### src/rtl/alu_sequencer_pkg.sv
// alu_sequencer_pkg: shared ALU opcode encodings and sequencer state encoding
package alu_sequencer_pkg;
    localparam logic [3:0] ALU_ADD = 4'd0;
    localparam logic [3:0] ALU_SUB = 4'd1;
    localparam logic [3:0] ALU_AND = 4'd2;
    localparam logic [3:0] ALU_OR  = 4'd3;
    localparam logic [3:0] ALU_XOR = 4'd4;
    localparam logic [3:0] ALU_NOT = 4'd5;
    localparam logic [3:0] ALU_SLL = 4'd6;
    localparam logic [3:0] ALU_SRL = 4'd7;
    localparam logic [3:0] ALU_SRA = 4'd8;
    localparam logic [3:0] ALU_MUL = 4'd9;
    localparam logic [3:0] ALU_DIV = 4'd10;
    localparam logic [3:0] ALU_MOD = 4'd11;

    typedef enum logic [2:0] {
        SEQ_IDLE,
        SEQ_RD_A,
        SEQ_RD_B,
        SEQ_EXEC,
        SEQ_WB
    } seq_state_e;

    function automatic logic is_div_op(input logic [3:0] op);
        return op == ALU_DIV || op == ALU_MOD;
    endfunction
endpackage

### src/rtl/alu_seq_fsm.sv
// alu_seq_fsm: sequencer state machine, request handshake and busy flag
// ports: clk, rst (async, active-high), req_valid in; state, req_ready, busy, accept out
module alu_seq_fsm
    import alu_sequencer_pkg::*;
(
    input  logic       clk,
    input  logic       rst,
    input  logic       req_valid,
    output seq_state_e state,
    output logic       req_ready,
    output logic       busy,
    output logic       accept
);
    seq_state_e state_n;

    always_ff @(posedge clk or posedge rst)
        if (rst) state <= SEQ_IDLE;
        else     state <= state_n;

    always_comb begin
        req_ready = state == SEQ_IDLE || state == SEQ_WB;
        busy      = state != SEQ_IDLE;
        accept    = req_valid & req_ready;
        state_n   = SEQ_IDLE;
        case (state)
            SEQ_IDLE, SEQ_WB: state_n = accept ? SEQ_RD_A : SEQ_IDLE;
            SEQ_RD_A:         state_n = SEQ_RD_B;
            SEQ_RD_B:         state_n = SEQ_EXEC;
            SEQ_EXEC:         state_n = SEQ_WB;
            default:          state_n = SEQ_IDLE;
        endcase
    end
endmodule

### src/rtl/alu_sequencer.sv
// alu_sequencer: multicycle front end reading operands, driving the external ALU and writing back
// ports: req_* handshake from control; rf_* single sync read port + write port; alu_* to the ALU;
//        busy, done and err_div0 status
module alu_sequencer
    import alu_sequencer_pkg::*;
#(
    parameter int WORD_SIZE  = 64,
    parameter int REG_ADDR_W = 5
) (
    input  logic                  clk,
    input  logic                  rst,
    input  logic                  req_valid,
    output logic                  req_ready,
    input  logic [3:0]            req_op,
    input  logic [REG_ADDR_W-1:0] req_rd,
    input  logic [REG_ADDR_W-1:0] req_rs1,
    input  logic [REG_ADDR_W-1:0] req_rs2,
    input  logic                  req_use_imm,
    input  logic [WORD_SIZE-1:0]  req_imm,
    output logic [REG_ADDR_W-1:0] rf_raddr,
    input  logic [WORD_SIZE-1:0]  rf_rdata,
    output logic                  rf_we,
    output logic [REG_ADDR_W-1:0] rf_waddr,
    output logic [WORD_SIZE-1:0]  rf_wdata,
    output logic [WORD_SIZE-1:0]  alu_a,
    output logic [WORD_SIZE-1:0]  alu_b,
    output logic [3:0]            alu_op,
    input  logic [WORD_SIZE-1:0]  alu_out,
    output logic                  busy,
    output logic                  done,
    output logic                  err_div0
);
    seq_state_e            state;
    logic                  accept, exec, wb, use_imm_q, div0_q;
    logic [3:0]            op_q, op_h;
    logic [REG_ADDR_W-1:0] rd_q, rs1_q, rs2_q;
    logic [WORD_SIZE-1:0]  imm_q, a_q, a_h, b_h, res_q, b_live;

    alu_seq_fsm u_fsm (
        .clk       (clk),
        .rst       (rst),
        .req_valid (req_valid),
        .state     (state),
        .req_ready (req_ready),
        .busy      (busy),
        .accept    (accept)
    );

    assign exec   = state == SEQ_EXEC;
    assign wb     = state == SEQ_WB;
    assign b_live = use_imm_q ? imm_q : rf_rdata;

    always_ff @(posedge clk or posedge rst)
        if (rst) begin
            op_q      <= '0;
            rd_q      <= '0;
            rs1_q     <= '0;
            rs2_q     <= '0;
            imm_q     <= '0;
            use_imm_q <= 1'b0;
            a_q       <= '0;
            res_q     <= '0;
            div0_q    <= 1'b0;
            a_h       <= '0;
            b_h       <= '0;
            op_h      <= '0;
        end else begin
            if (accept) begin
                op_q      <= req_op;
                rd_q      <= req_rd;
                rs1_q     <= req_rs1;
                rs2_q     <= req_rs2;
                imm_q     <= req_imm;
                use_imm_q <= req_use_imm;
            end
            if (state == SEQ_RD_B) a_q <= rf_rdata;
            if (exec) begin
                res_q  <= alu_out;
                div0_q <= is_div_op(op_q) && b_live == '0;
                a_h    <= a_q;
                b_h    <= b_live;
                op_h   <= op_q;
            end
        end

    // ALU ports show live operands only in EXEC and otherwise replay the last EXEC values
    assign alu_a    = exec ? a_q : a_h;
    assign alu_b    = exec ? b_live : b_h;
    assign alu_op   = exec ? op_q : op_h;
    assign rf_raddr = state == SEQ_RD_A ? rs1_q : rs2_q;
    // state resets asynchronously, so a reset during WB drops the write enable at once
    assign rf_we    = wb & ~div0_q;
    assign rf_waddr = rd_q;
    assign rf_wdata = res_q;
    assign done     = wb;
    assign err_div0 = wb & div0_q;
endmodule

### config.mk
export PLATFORM = asap7
export DESIGN_NAME = alu_sequencer
export DESIGN_NICKNAME = d
export VERILOG_FILES = /design/src/rtl/alu_sequencer_pkg.sv /design/src/rtl/alu_seq_fsm.sv /design/src/rtl/alu_sequencer.sv
export SDC_FILE = /design/constraint.sdc
export NUM_CORES = 1
export LEC_CHECK = 0
export CAP_MARGIN = 20
export CORE_MARGIN = 2
export CORE_UTILIZATION = 50
export CORNER = TC
export CTS_CLUSTER_DIAMETER = 10
export CTS_CLUSTER_SIZE = 10
export DETAILED_ROUTE_END_ITERATION = 10
export DONT_BUFFER_PORTS = 1
export PLACE_DENSITY = 0.64
export SLEW_MARGIN = 20
export SYNTH_ARGS = -nofsm -noshare
export SYNTH_HDL_FRONTEND = slang
export SYNTH_SLANG_ARGS = --single-unit
### constraint.sdc
# times in ps, capacitances in fF
create_clock -name clk -period 1700 [get_ports clk]
set_clock_uncertainty 5 [all_clocks]
set_input_delay 170 -clock clk [delete_from_list [all_inputs] [get_ports clk]]
set_output_delay 170 -clock clk [all_outputs]
set_load 10 [all_outputs]
### asap7_excerpts/config.mk
# Some lines of asap7/config.mk
# A value set with ?= is a default, which the design's own settings replace.
export DONT_USE_CELLS          = *x1p*_ASAP7* *xp*_ASAP7*
export DONT_USE_CELLS          += SDF* ICG*
export PLACE_DENSITY ?= 0.60
export MIN_ROUTING_LAYER       ?= M2
export MIN_CLK_ROUTING_LAYER   ?= M4
export MAX_ROUTING_LAYER       ?= M7
### asap7_excerpts/tech.lef
# Some lines of asap7/lef/asap7_tech_1x_201209.lef
LAYER M1
  TYPE ROUTING ;
  DIRECTION VERTICAL ;
  PITCH 0.036 ;
  WIDTH 0.018 ;
END M1
LAYER M2
  TYPE ROUTING ;
  DIRECTION HORIZONTAL ;
  WIDTH 0.018 ;
  PITCH 0.045 0.036 ;
END M2
LAYER M3
  TYPE ROUTING ;
  DIRECTION VERTICAL ;
  PITCH 0.036 ;
  WIDTH 0.018 ;
END M3
LAYER M4
  TYPE ROUTING ;
  DIRECTION HORIZONTAL ;
  PITCH 0.048 ;
  WIDTH 0.024 ;
END M4
LAYER M5
  TYPE ROUTING ;
  DIRECTION VERTICAL ;
  PITCH 0.048 ;
  WIDTH 0.024 ;
END M5
LAYER M6
  TYPE ROUTING ;
  DIRECTION HORIZONTAL ;
  PITCH 0.064 ;
  WIDTH 0.032 ;
END M6
LAYER M7
  TYPE ROUTING ;
  DIRECTION VERTICAL ;
  PITCH 0.064 ;
  WIDTH 0.032 ;
  TYPE ROUTING ;
  DIRECTION VERTICAL ;
END M7
# Some lines of asap7/lef/asap7sc7p5t_28_R_1x_220121a.lef
SITE asap7sc7p5t
  CLASS CORE ;
  SIZE 0.054 BY 0.270 ;
END asap7sc7p5t
### asap7_excerpts/setRC.tcl
# Some lines of asap7/setRC.tcl
# kohm/um and fF/um, for estimates until the routed wires are extracted.
set_layer_rc -layer M2 -resistance 4.62311E-02 -capacitance 1.84542E-01
set_layer_rc -layer M3 -resistance 3.63251E-02 -capacitance 1.53955E-01
set_layer_rc -layer M4 -resistance 2.03083E-02 -capacitance 1.89434E-01
set_layer_rc -layer M5 -resistance 1.93005E-02 -capacitance 1.71593E-01
set_layer_rc -layer M6 -resistance 1.18619E-02 -capacitance 1.76146E-01
set_layer_rc -layer M7 -resistance 1.25311E-02 -capacitance 1.47030E-01
set_wire_rc -signal -resistance 3.23151E-02 -capacitance 1.73323E-01
set_wire_rc -clock -resistance 5.13971E-02 -capacitance 1.44549E-01
### asap7_excerpts/cells.lib
/* An excerpt, not the whole library; the values are those that the flow read. It holds, for a
   selection of cell families, the type with the most instances after synthesis (run 1). It also
   covers part of the worst setup path after synthesis (run 1). Delay tables are given for some arcs
   of that path, cut to the rows and columns near its slews and loads. Of an arc's conditions, only
   those that set its delay on the path are kept. All files have the units and conditions of the
   first. Other cells, attributes and tables are omitted. */
/* asap7/lib/NLDM/asap7sc7p5t_AO_RVT_TT_nldm_211120.lib.gz */
library (asap7sc7p5t_AO_RVT_TT_nldm_211120) {
  delay_model : table_lookup;
  capacitive_load_unit (1,ff);
  leakage_power_unit : "1pW";
  time_unit : "1ps";
  voltage_unit : "1V";
  nom_temperature : 25;
  nom_voltage : 0.7;
  operating_conditions (PVT_0P7V_25C) {
    process : 1;
    temperature : 25;
    voltage : 0.7;
  }
  lu_table_template (delay_template_7x7_x1) {
    variable_1 : input_net_transition;
    variable_2 : total_output_net_capacitance;
  }
  cell (AO21x1_ASAP7_75t_R) {
    area : 0.08748;
    pin (Y) {
      direction : output;
      function : "(A1 * A2) + (B)";
      timing () {
        related_pin : "B";
        timing_sense : positive_unate;
        timing_type : combinational;
        when : "(!A1 * A2)";
        cell_fall (delay_template_7x7_x1) {
          index_1 ("10, 20, 40");
          index_2 ("5.76, 11.52");
          values ( \
            "40.0511, 58.8442", \
            "42.6057, 61.4042", \
            "47.1668, 65.987" \
          );
        }
      }
    }
    pin (A1) {
      direction : input;
      capacitance : 0.556025;
    }
    pin (A2) {
      direction : input;
      capacitance : 0.57002;
    }
    pin (B) {
      direction : input;
      capacitance : 0.570737;
    }
  }
}
/* asap7/lib/NLDM/asap7sc7p5t_INVBUF_RVT_TT_nldm_220122.lib.gz */
library (asap7sc7p5t_INVBUF_RVT_TT_nldm_211120) {
  lu_table_template (delay_template_7x7_x1) {
    variable_1 : input_net_transition;
    variable_2 : total_output_net_capacitance;
  }
  cell (BUFx3_ASAP7_75t_R) {
    area : 0.08748;
    pin (Y) {
      direction : output;
      function : "A";
      timing () {
        related_pin : "A";
        timing_sense : positive_unate;
        timing_type : combinational;
        cell_rise (delay_template_7x7_x1) {
          index_1 ("5, 10, 20");
          index_2 ("5.76, 11.52");
          values ( \
            "21.9643, 29.8402", \
            "23.7218, 31.6066", \
            "26.961, 34.7612" \
          );
        }
      }
    }
    pin (A) {
      direction : input;
      capacitance : 0.62959;
    }
  }
  cell (INVx1_ASAP7_75t_R) {
    area : 0.04374;
    leakage_power () {
      value : 51.1588;
    }
    pin (Y) {
      direction : output;
      function : "!A";
    }
    pin (A) {
      direction : input;
      capacitance : 0.619928;
    }
  }
  cell (INVx2_ASAP7_75t_R) {
    area : 0.05832;
    pin (Y) {
      direction : output;
      function : "!A";
      timing () {
        related_pin : "A";
        timing_sense : negative_unate;
        timing_type : combinational;
        cell_rise (delay_template_7x7_x1) {
          index_1 ("40, 80");
          index_2 ("1.44, 2.88");
          values ( \
            "14.8689, 20.0835", \
            "20.0249, 27.2426" \
          );
        }
      }
    }
    pin (A) {
      direction : input;
      capacitance : 1.19281;
    }
  }
}
/* asap7/lib/NLDM/asap7sc7p5t_OA_RVT_TT_nldm_211120.lib.gz */
library (asap7sc7p5t_OA_RVT_TT_nldm_211120) {
  cell (OA21x2_ASAP7_75t_R) {
    area : 0.10206;
    leakage_power () {
      value : 177.822;
    }
    pin (Y) {
      direction : output;
      function : "(A1 * B) + (A2 * B)";
    }
    pin (A1) {
      direction : input;
      capacitance : 0.554684;
    }
    pin (A2) {
      direction : input;
      capacitance : 0.584891;
    }
    pin (B) {
      direction : input;
      capacitance : 0.572654;
    }
  }
}
/* asap7/lib/NLDM/asap7sc7p5t_SEQ_RVT_TT_nldm_220123.lib */
library (asap7sc7p5t_SEQ_RVT_TT_nldm_220123) {
  lu_table_template (delay_template_7x7) {
    variable_1 : input_net_transition;
    variable_2 : total_output_net_capacitance;
  }
  cell (DFFASRHQNx1_ASAP7_75t_R) {
    area : 0.37908;
    leakage_power () {
      value : 288.555;
    }
    pin (QN) {
      direction : output;
      function : "IQN";
      timing () {
        related_pin : "CLK";
        timing_sense : non_unate;
        timing_type : rising_edge;
        cell_fall (delay_template_7x7) {
          index_1 ("5, 10, 20");
          index_2 ("2.88, 5.76");
          values ( \
            "67.2161, 80.6453", \
            "68.9454, 82.3745", \
            "72.3062, 85.7377" \
          );
        }
      }
    }
    pin (CLK) {
      direction : input;
      capacitance : 0.462899;
    }
    pin (D) {
      direction : input;
      capacitance : 0.561679;
    }
    pin (RESETN) {
      direction : input;
      capacitance : 0.73979;
    }
    pin (SETN) {
      direction : input;
      capacitance : 1.07945;
    }
    ff (IQN,IQNN) {
      clear : "!SETN";
      clocked_on : "CLK";
      next_state : "!D";
      preset : "!RESETN";
    }
  }
}
/* asap7/lib/NLDM/asap7sc7p5t_SIMPLE_RVT_TT_nldm_211120.lib.gz */
library (asap7sc7p5t_SIMPLE_RVT_TT_nldm_211120) {
  lu_table_template (delay_template_7x7_x1) {
    variable_1 : input_net_transition;
    variable_2 : total_output_net_capacitance;
  }
  cell (NAND2x1_ASAP7_75t_R) {
    area : 0.08748;
    leakage_power () {
      value : 91.2355;
    }
    pin (Y) {
      direction : output;
      function : "(!A) + (!B)";
      timing () {
        related_pin : "A";
        timing_sense : negative_unate;
        timing_type : combinational;
        cell_fall (delay_template_7x7_x1) {
          index_1 ("20, 40");
          index_2 ("0.72, 1.44");
          values ( \
            "10.6367, 13.1409", \
            "13.2224, 16.3091" \
          );
        }
      }
    }
    pin (A) {
      direction : input;
      capacitance : 0.990183;
    }
    pin (B) {
      direction : input;
      capacitance : 0.990331;
    }
  }
}
-- The excerpt's cells in the synthesized netlist (run 1)
- cells by type (library cell ; count ; area of all instances (um^2)):
    DFFASRHQNx1 ; 348 ; 131.920
    OA21x2 ; 215 ; 21.943
    NAND2x1 ; 213 ; 18.633
    INVx1 ; 145 ; 6.342
    AO21x1 ; 76 ; 6.648
    BUFx3 ; 11 ; 0.962
    INVx2 ; 2 ; 0.117
    types not in the excerpt (22) ; 415 ; 40.926
    total ; 1425 ; 227.492

-- Worst setup path after synthesis (run 1), arc by arc
OpenSTA, ideal clock, no wires.
- kind: flip-flop to output port
- clock arrival at the launching flip-flop: 0.0 ps
- arcs (library cell ; timing arc ; edge in and out ; slew at the input (ps) ; fanout ; output load (fF) ; arc delay (ps)):
    DFFASRHQNx1 ; CLK->QN ; rise->fall ; 0.0 ; 7 ; 5.07 ; 75.7
    INVx2 ; A->Y ; fall->rise ; 52.1 ; 2 ; 1.16 ; 15.3
    BUFx3 ; A->Y ; rise->rise ; 17.3 ; 10 ; 5.98 ; 26.4
    BUFx6f ; A->Y ; rise->rise ; 21.7 ; 10 ; 10.43 ; 26.0
    BUFx4f ; A->Y ; rise->rise ; 19.7 ; 10 ; 9.90 ; 29.0
    NAND2x1 ; A->Y ; rise->fall ; 25.7 ; 1 ; 0.40 ; 10.2
    OA211x2 ; C->Y ; fall->fall ; 12.2 ; 1 ; 0.57 ; 36.9
    AO21x1 ; B->Y ; fall->fall ; 12.6 ; 2 ; 10.56 ; 56.4
- data arrival time: 275.9 ps
- required time: 1525.0 ps
- setup slack: 1249.1 ps

==> results_dict.tcl, run 1 <==
set metrics [dict create \
    timing.critical_path.arrival_ps 572 \
    ir_worst_vdd_mv 2.80 \
    detailed_place_hpwl_mm 4.64 \
    final.fill_count 2303 \
    ys_seq_elements 348 \
    synth_area_leader_cell "DFFASRHQNx1" \
    antenna_cells 0 \
    clock_tree.root_cell "BUFx8" \
    die_ar_um2 642 \
    initial_util_pct 50.8 \
    yosys_warnings 1 \
    grt_setup_unrepaired "no" \
    grt_first_pass_wirelength_mm 8.88 \
    vias_in_the_first_global_route 12900 \
    maxClockFrequency_mhz 1340 \
    power_leakage_uw 0.174 \
    register_area_um2 132 \
    fp_rows 78 \
    finalWirelength_mm 6.31 \
    tightest_slew_ps 240 \
    postCtsHoldBufs 0 \
    whs_ps 64.5 \
    io_buffer_count 0 \
    depth_of_the_worst_register_to_register_path 6 \
    min_path_cells 2 \
    detail_route.first_pass.iterations 4 \
    grt_total_ovfl 0 \
    hold-path-endpoint "imm_q[30]$_DFFE_PP0P_" \
    regToRegSetupSlack_ps 1146 \
    min_path_type "flip-flop to flip-flop" \
    final.period_utilization_pct 44.0 \
    worst_skew_pair.late_latency_ps 95 \
    postCtsSetupBuffers 0 \
    grt_use_m4_pct 8.20 \
    power.density_cell_area_nw_per_um2 6010 \
    maximum_number_of_pins_on_one_net_before_global_route_repair 200 \
    chipWidth_um 25.3 \
    min-delay-start "imm_q[30]$_DFFE_PP0P_" \
    cts-root-to-sink-buffers 3 \
    clk_pin_slew_worst_paths_ps 11 \
    cts_htree_levels 2 \
    max_cap_violations 0 \
    place_congestion 0.585 \
    finalWorstPathRequiredPeriod_ps 747 \
    vias_post_dr 14900 \
    syn-mean-instance-area_um2 0.160 \
    die_height_um 25.3 \
    synthToLayoutAreaGrowth_pct 12.6 \
    vias_per_cell 7.87 \
    path_class "flip-flop to output port" \
    r2r-start "use_imm_q$_DFFE_PP0P_" \
    track_usage_pct 11.4 \
    syn-cell-area_um2 227 \
    yosysUniqueCellTypes 29 \
    final_hold_viol_count 0 \
    status "completed" \
    multi_input_comb_area_um2 81.6 \
    post-synth-top-area-fraction_pct 58.0 \
    post_route_cells_drive_above_1_share_pct 27.8 \
    post_drt_wl_per_cell_um 3.33 \
    clock_tree_from_tritoncts "done" \
    busiest_layer "M2" \
    finalNetCount 1949 \
    grt.m3_usage_pct 19.6 \
    report.final.setup_viol 0 \
    netlist_instances 1425 \
    category_of_the_worst_setup_path_launch_point "flip-flop" \
    drt_first_iter_violations 449 \
    cts_resized 0 \
    total_clock_sinks 348 \
    tritoncts.num_buffers 40 \
    fin_setup_tns_ps 0 \
    m2_usage_pct 23.6 \
    critical_path.max_fanout 96 \
    timing.slew.headroom_pct 25.0 \
    detail_route.drc_violations 0 \
    timing.critical_path.required_ps 1525 \
    slew_viol_final 0 \
    pin_count 426 \
    antenna_left 0 \
    synth.yosys.seq_area_share_pct 58.0 \
    critical_path.reg2reg.endpoint "div0_q$_DFFE_PP0P_" \
    worstSetupEndpointType "output port" \
    synth.top_cells.by_area "DFFASRHQNx1 58%, OA21x2 9.6%, NAND2x1 8.2%" \
    core_um2 448 \
]
-- sequential cells by signal, summed over array words and instances (netlist names) --
name and flops:
div0_q 1, rs2_q 5, a_h 64, op_q 4
use_imm_q 1, imm_q 64, u_fsm.state 3, rf_wdata 64
a_q 64, b_h 64, op_h 4, rf_waddr 5
rs1_q 5
-- cells by family (layout without fill, tap and decap cells) --
group / count (synthesis) / after routing / share of synthesized area [%]
AO/OA/AOI/OAI: 434 / 434 / 20.0
buffers and inverters: 242 / 206 / 6.11
flip-flops: 348 / 348 / 58.0
other: 1 / 348 / 0.0192
AND/OR/NAND/NOR: 400 / 400 / 15.8
-- critical path: stages, from the launching register on --
cell,delay (ps)
DFFASRHQNx1,88
INVx4,105
BUFx3,93
NAND2x1,19
OA211x2,44
AO21x1,59
-- power by group --
part,internal [uW],switching (uW),total (uW)
Combinational,204,571,775
Sequential,432,75.4,508
Clock,160,96.4,257
Total,797,742,1540
-- layout by cell type, fill, tap and decap left out, types with 5 or more instances in the layout --
| cell type | netlist | routed |
|---|---|---|
| DFFASRHQNx1 | 348 | 348 |
| TIEHIx1 | 1 | 348 |
| OA21x2 | 215 | 215 |
| NAND2x1 | 213 | 213 |
| INVx1 | 145 | 144 |
| AND2x2 | 76 | 76 |
| AO21x1 | 76 | 76 |
| AOI21x1 | 73 | 73 |
| OR2x2 | 64 | 64 |
| OA211x2 | 62 | 62 |
| BUFx16f | 0 | 37 |
| AND4x1 | 10 | 10 |
| OR3x1 | 8 | 8 |
| OR5x1 | 8 | 8 |
| AND5x1 | 7 | 7 |
| BUFx8 | 0 | 6 |
| AND3x1 | 5 | 5 |
| BUFx3 | 11 | 5 |
-- per-layer routing --
| layer | vias up | routed length [um] |
|---|---|---|
| M5 | 0 | 598 |
| M7 | - | 0 |
| M6 | 0 | 0 |
| M4 | 361 | 1120 |
| M2 | 8311 | 1990 |
| M3 | 1315 | 2600 |
| M1 | 4898 | - |
-- stage by stage --
| step | utilization (%) | total power [uW] | setup WS [ps] | instances | cell area [um^2] |
|---|---|---|---|---|---|
| 6_report | 57.2 | 1540 | 953 | 1892 | 256 |
| 5_1_grt | 57.2 | 1580 | 930 | 1892 | 256 |
| 4_1_cts | 56.8 | 1540 | 972 | 1888 | 254 |
| 3_5_place_dp | 53.8 | 1280 | 1070 | 1844 | 241 |
| 3_3_place_gp | 53.8 | 1280 | 1083 | 1844 | 241 |
| 2_1_floorplan | - | 1230 | 558 | 1772 | 243 |
-- Yosys cell counts, drive strengths merged --
library cell,count
NOR3,3
NOR2,1
OAI21,2
NAND2,213
AOI21,73
TIEHI,1
OR2,64
OA222,1
AND3,5
AND2,76
OR3,8
OR5,8
OR4,4
BUF,94
OA21,215
INV,148
AO31,1
AND5,8
OA211,62
AO21,76
AOI22,4
AND4,10
DFFASRHQN,348
-- final cells by class --
class | count | area share [%]
Tap cell | 156 | 1.78
Multi-Input combinational cell | 834 | 31.9
Timing Repair Buffer | 14 | 1.16
Sequential cell | 348 | 51.5
Clock buffer | 43 | 5.04
Clock inverter | 1 | 0.148
Inverter | 148 | 2.59
Tie cell | 348 | 5.94
-- worst max path at each step --
stage | start | endpoint | slack, ps | depth (start not counted)
5_1_grt | use_imm_q$_DFFE_PP0P_ | alu_b[53] | 930 | 5
3_5_place_dp | use_imm_q$_DFFE_PP0P_ | alu_b[43] | 1070 | 5
2_1_floorplan | rst | a_h[0]$_DFF_PP0_ | 558 | 1
3_3_place_gp | use_imm_q$_DFFE_PP0P_ | alu_b[50] | 1083 | 5
4_1_cts | use_imm_q$_DFFE_PP0P_ | alu_b[43] | 972 | 5
6_report | use_imm_q$_DFFE_PP0P_ | alu_b[43] | 953 | 5
No activity file was read; power rests on OpenSTA's default activity.
==> run 2, diff against run 1 <==
ABC_AREA = 1   (was not set)
clock period = 751 ps   (was 1700 ps; I/O delays follow)
==> run 2 against run 1 <==
Worst setup slack got worse by 850 ps. Non-clock buffer count rose by 367. Worst hold slack worse by 58 ps. Critical path type unchanged. Design area increased by 10%. Die area rose by 1.1%. Combinational power rose by 150%. First-iteration DRC count is 18% lower. Synthesized area grew 1.3%.
==> results_dict.tcl, run 2 <==
set metrics [dict create \
    yosysUniqueCellTypes 23 \
    detailed_place_hpwl_mm 4.30 \
    antenna_cells 0 \
    worst_setup_path_startpoint "u_fsm.state[1]$_DFF_PP0_" \
    final_hold_viol_count 0 \
    worst_skew_pair.late_latency_ps 90 \
    crit_path_cell_count 6 \
    pin_count 426 \
    critical_path.reg2reg.endpoint "b_h[38]$_DFF_PP0_" \
    netlist_instances 1452 \
    timing.critical_path.arrival_ps 571 \
    synth_area_leader_cell "DFFASRHQNx1" \
    max_stage_delay_ps 97 \
    category_of_the_worst_setup_path_launch_point "flip-flop" \
    crit_path_cell_trace "INVx4, NAND2x2, INVx2, BUFx3, NOR2x1, AO21x1" \
    vias_in_the_first_global_route 14500 \
    ir_worst_vdd_mv 6.23 \
    ys_dominant_reg_cell "DFFASRHQNx1" \
    grt_setup_unrepaired "no" \
    multi_input_comb_area_um2 84.7 \
    synth.cells.most_frequent "371 x AO21x1, 348 x DFFASRHQNx1, 281 x NOR2x1" \
    synthToLayoutAreaGrowth_pct 22.3 \
    min_path_cells 2 \
    tightest_slew_ps 264 \
    finalNetCount 2328 \
    place_congestion 0.573 \
    ys_seq_elements 348 \
    path_class "flip-flop to output port" \
    syn-mean-instance-area_um2 0.159 \
    cpMaxStageDelayCell "DFFASRHQNx1" \
    critical_path_buf_inv_count 3 \
    timing.slew.headroom_pct 17.5 \
    post_drt_wl_per_cell_um 2.79 \
    fin_setup_tns_ps 0 \
    critical_path.max_fanout 58 \
    final.period_utilization_pct 86.7 \
    finalWorstPathRequiredPeriod_ps 651 \
    post-synth-top-area-fraction_pct 57.2 \
    clk_pin_slew_worst_paths_ps 10 \
    clock_tree.root_cell "BUFx8" \
    clock_tree_from_tritoncts "done" \
    synth-async-reset-ratio_pct 100 \
    final.fill_count 2254 \
    cts-root-to-sink-buffers 3 \
    slew_viol_final 0 \
    depth_of_the_worst_register_to_register_path 6 \
    cts_htree_levels 2 \
    track_usage_pct 11.2 \
    cpLargestDelayFamily "buffers and inverters" \
    layout.cells.most_common "AO21x1" \
    antenna_left 0 \
    status "completed" \
    finalWirelength_mm 6.33 \
    critical_path.endpoint "alu_b[38]" \
    chipWidth_um 25.5 \
    die_ar_um2 649 \
    report.final.setup_viol 0 \
    maxClockFrequency_mhz 1540 \
    die_height_um 25.5 \
    register_area_um2 132 \
    power_leakage_uw 0.174 \
    power.density_cell_area_nw_per_um2 12400 \
    detail_route.first_pass.iterations 4 \
    tritoncts.num_buffers 40 \
    regToRegSetupSlack_ps 234 \
    r2r-start "u_fsm.state[1]$_DFF_PP0_" \
    total_power_uw 3500 \
    initial_util_pct 51.2 \
    grt_total_ovfl 0 \
    synth.top_cells.by_area "DFFASRHQNx1 57%, AO21x1 14%, NOR2x1 11%" \
    max_cap_violations 0 \
    drt_first_iter_violations 368 \
    post_route_cells_drive_above_1_share_pct 21.4 \
    yosys_warnings 1 \
    grt_first_pass_wirelength_mm 9.09 \
    total_clock_sinks 348 \
    timing.critical_path.required_ps 671 \
    synth.yosys.seq_area_share_pct 57.2 \
    fp_rows 78 \
    detail_route.drc_violations 0 \
    vias_per_cell 7.25 \
    final_cell_mix "371 x AO21x1, 362 x BUFx2, 348 x DFFASRHQNx1, 348 x TIEHIx1, 281 x NOR2x1" \
    worstSetupEndpointType "output port" \
    syn-cell-area_um2 230 \
    cts_resized 0 \
    synth_most_common_cell "AO21x1" \
    vias_post_dr 16400 \
    maximum_number_of_pins_on_one_net_before_global_route_repair 142 \
    min_path_type "primary input to flip-flop" \
    io_buffer_count 0 \
    core_um2 450 \
]
==> run 2: changes by cell type after synthesis, sizes merged, moves of 10 or more <==
| cell | previous run | this run |
|---|---|---|
| AND2 | 76 | 21 |
| AND3 | 5 | 69 |
| AND4 | 10 | 0 |
| AO21 | 76 | 371 |
| AOI21 | 73 | 12 |
| BUF | 94 | 109 |
| INV | 148 | 76 |
| NAND2 | 213 | 39 |
| NOR2 | 1 | 282 |
| OA21 | 215 | 0 |
| OA211 | 62 | 0 |
| OAI21 | 2 | 116 |
| OR2 | 64 | 1 |
==> run 2: cell type report <==
type                       count  share of cell area [%]
tap                          156                    1.61
timing repair buffer         381                    10.4
inverter                      76                    1.24
multi-input combinational    918                    30.0
tie                          348                    5.40
sequential                   348                    46.8
clock buffer                  42                    4.47
==> run 2: kinds of logic after synthesis <==
family | after synthesis | synth area share (%)
AOI/OAI and AO/OA | 499 | 20.6
and+or+nand+nor | 419 | 16.2
DFF | 348 | 57.2
buffers and inverters | 185 | 5.98
other | 1 | 0.0190
==> run 2: how the worst min path moves through the flow <==
stage                               start                     to  slack [ps]
finish                       rf_rdata[29]    a_q[29]$_DFFE_PP0P_           7
global route                 rf_rdata[29]    a_q[29]$_DFFE_PP0P_         0.7
CTS                          rf_rdata[21]    a_q[21]$_DFFE_PP0P_        0.03
detailed placement  imm_q[51]$_DFFE_PP0P_  imm_q[51]$_DFFE_PP0P_          73
global placement     rs2_q[4]$_DFFE_PP0P_   rs2_q[4]$_DFFE_PP0P_          72
floorplan             op_q[2]$_DFFE_PP0P_    op_q[2]$_DFFE_PP0P_          69
==> run 2: timing repair <==
item / CTS / global route
hold buffers: 340 / 22
endpoints found under the hold margin: 295 / 22
setup buffers: 0 / 0
==> run 2: metal layers <==
| metal | vias to the layer above | track usage [%] | wire, um |
|---|---|---|---|
| M1 | 5717 | - | - |
| M2 | 9006 | 24.8 | 2070 |
| M3 | 1447 | 20.6 | 2810 |
| M4 | 275 | 6.42 | 1060 |
| M5 | 2 | 4.00 | 385 |
| M6 | 0 | 0 | 0 |
| M7 | - | 0 | 0 |
==> run 2: metrics by stage <==
| stage | setup slack [ps] | cell area (um^2) | std cells | hold WS, ps | util (%) |
|---|---|---|---|---|---|
| 6_report | 99.9 | 282 | 2269 | 6.71 | 62.6 |
| 5_1_grt | 85.3 | 282 | 2269 | 0.663 | 62.6 |
| 4_1_cts | 126 | 279 | 2243 | 0.0256 | 61.9 |
| 3_5_place_dp | 228 | 242 | 1861 | 72.8 | 53.6 |
| 3_3_place_gp | 238 | 242 | 1861 | 72.0 | 53.6 |
| 2_1_floorplan | 195 | 246 | 1799 | 69.3 | - |
==> run 2: power breakdown <==
part / internal, uW / switching, uW / total, uW
logic: 535 / 1370 / 1900
clock network: 352 / 212 / 564
registers: 888 / 148 / 1040
==> run 2: worst register-to-register path: stages (launching register included) <==
cell         delay [ps]
DFFASRHQNx1          97
INVx4                57
NAND2x2              62
INVx2                38
BUFx3                57
NOR2x1               99
AO21x1               64
==> run 3, diff against run 2 <==
ABC_AREA = not set   (was 1)
CORE_UTILIZATION = 63   (was 50)
PLACE_DENSITY = 0.77   (was 0.64)
==> run 3 against run 2 <==
Combinational power increased by 3%. Worst hold slack got worse by 2.4 ps. Non-clock buffer count decreased by 1. Clock power decreased by 37%. First-iteration DRC count increased by 64%. Maximum frequency increased by 0.80%. Total power decreased by 1.2%. Core utilization increased by 16 points. Cell count decreased by 1.4%. Design area decreased by 1.7%. Sequential power increased by 11%.
==> results_dict.tcl, run 3 (synthesis gave the netlist of run 1 again) <==
set metrics [dict create \
    net-switching-power_uw 1700 \
    finalNetCount 2315 \
    timing.critical_path.arrival_ps 566 \
    status "completed" \
    clock_tree_from_tritoncts "done" \
    antenna_cells 0 \
    critical_path.reg2reg.endpoint "op_h[0]$_DFF_PP0_" \
    core_um2 352 \
    finalWorstPathRequiredPeriod_ps 646 \
    synthToLayoutAreaGrowth_pct 21.9 \
    cp_common_cell "BUFx24" \
    path_class "flip-flop to output port" \
    layout.cells.most_common "BUFx2" \
    timing.slew.headroom_pct 17.9 \
    worstSetupEndpointType "output port" \
    pin_count 426 \
    fp_rows 69 \
    cts_htree_levels 2 \
    postCtsSetupBuffers 0 \
    final.fill_count 1635 \
    crit_path_cell_trace "INVx3, OR3x1, INVx5, BUFx24, BUFx24, BUFx3, AND2x2, AOI21x1" \
    category_of_the_worst_setup_path_launch_point "flip-flop" \
    total_clock_sinks 348 \
    regToRegSetupSlack_ps 249 \
    crit_path_cell_count 8 \
    clock_tree.root_cell "BUFx4" \
    detail_route.drc_violations 0 \
    chipWidth_um 23.0 \
    cpLargestDelayFamily "buffers and inverters" \
    register_area_um2 132 \
    detailed_place_hpwl_mm 4.53 \
    initial_util_pct 64.6 \
    max_stage_delay_ps 72 \
    vias_post_dr 16900 \
    total_power_uw 3460 \
    post_drt_wl_per_cell_um 2.97 \
    max_cap_violations 0 \
    grt_total_ovfl 0 \
    cpMaxStageDelayCell "DFFASRHQNx1" \
    cts_resized 0 \
    maxClockFrequency_mhz 1550 \
    cts-root-to-sink-buffers 3 \
    r2r-start "u_fsm.state[2]$_DFF_PP0_" \
    final_cell_mix "363 x BUFx2, 348 x DFFASRHQNx1, 348 x TIEHIx1" \
    p_int_uw 1760 \
    clk_pin_slew_worst_paths_ps 15 \
    multi_input_comb_area_um2 81.6 \
    critical_path_buf_inv_count 5 \
    antenna_left 0 \
    worst_skew_pair.late_latency_ps 100 \
    vias_per_cell 7.57 \
    power.sequential.fraction_pct 33.2 \
    final.period_utilization_pct 86.0 \
    swShare_pct 49.2 \
    min_path_type "primary input to asynchronous set/reset pin" \
    post_route_cells_drive_above_1_share_pct 40.3 \
    report.final.setup_viol 0 \
    critical_path.max_fanout 69 \
    grt_setup_unrepaired "no" \
    power.share.clock_pct 10.2 \
    ir_worst_vdd_mv 3.30 \
    depth_of_the_worst_register_to_register_path 8 \
    power_leakage_uw 0.192 \
    io_buffer_count 0 \
    maximum_number_of_pins_on_one_net_before_global_route_repair 200 \
    detail_route.first_pass.iterations 4 \
    tightest_slew_ps 263 \
    vias_in_the_first_global_route 15000 \
    slew_viol_final 0 \
    power.density_cell_area_nw_per_um2 12500 \
    track_usage_pct 14.5 \
    power_frac_comb_pct 56.5 \
    die_height_um 23.0 \
    tritoncts.num_buffers 40 \
    fin_setup_tns_ps 0 \
    finalWirelength_mm 6.64 \
    drt_first_iter_violations 602 \
    die_ar_um2 529 \
    grt_first_pass_wirelength_mm 9.48 \
    place_congestion 0.599 \
    timing.critical_path.required_ps 671 \
    final_hold_viol_count 0 \
]
## run 3: changes by cell type in the layout (fill, tap and decap cells not counted), moves of 61 or more
cell	delta
AND3x1	-63
OAI21x1	-114
AO21x1	-295
OR2x2	+63
INVx1	+72
NAND2x1	+175
OA21x2	+215
OA211x2	+62
NOR2x1	-280
AOI21x1	+61
## run 3: layout make-up
type	count	share of cell area, %
multi-input cells	834	29.4
repair buffers	380	11.1
well taps	138	1.45
clock buffers	42	2.52
flip-flops and latches	348	47.6
tie cells	348	5.49
inverters	148	2.42
## run 3: through the flow
stage	std cells	cell area [um^2]	utilization [%]	setup WS (ps)	hold WS, ps
final	2238	277	78.7	105	4.28
after CTS	2229	274	77.8	159	0.371
after floorplan	1772	243	-	195	62.6
after detailed placement	1826	241	68.4	267	64.9
after global placement	1826	241	68.4	272	64.2
after global routing	2238	277	78.7	106	0.0318
## run 3: routing by layer
layer	GRT usage [%]	vias to the layer above	wire (um)
M1	-	5628	-
M3	27.9	1834	3030
M2	29.0	9095	1730
M6	0	0	4
M5	5.84	6	511
M4	9.27	379	1360
M7	0	-	0
## run 3: repair_timing
action                                  CTS  global route
hold buffers                            361             2
endpoints found under the hold margin   283            71
endpoints found under the setup margin    0             0
## run 3: worst max-delay path by stage
stage / startpoint / end / slack [ps]
5_1_grt: u_fsm.state[2]$_DFF_PP0_ / alu_op[0] / 106
3_5_place_dp: use_imm_q$_DFFE_PP0P_ / alu_b[5] / 267
6_report: u_fsm.state[2]$_DFF_PP0_ / alu_op[0] / 105
2_1_floorplan: rst / a_h[0]$_DFF_PP0_ / 195
4_1_cts: use_imm_q$_DFFE_PP0P_ / alu_b[5] / 159
3_3_place_gp: use_imm_q$_DFFE_PP0P_ / alu_b[5] / 272
## run 3: worst reg2reg max path, stage by stage, from the launching register on
cell and delay [ps]:
DFFASRHQNx1 72, INVx3 20, OR3x1 33, INVx5 24
BUFx24 45, BUFx24 77, BUFx3 80, AND2x2 59
AOI21x1 53
## run 3: power by group through the flow
stage	logic (uW)	clock network [uW]	registers, uW
final	1960	354	1150
after global placement	1740	0	1150
after CTS	1920	353	1150
after detailed placement	1750	0	1160
after floorplan	1650	0	1130
after global routing	2010	372	1160
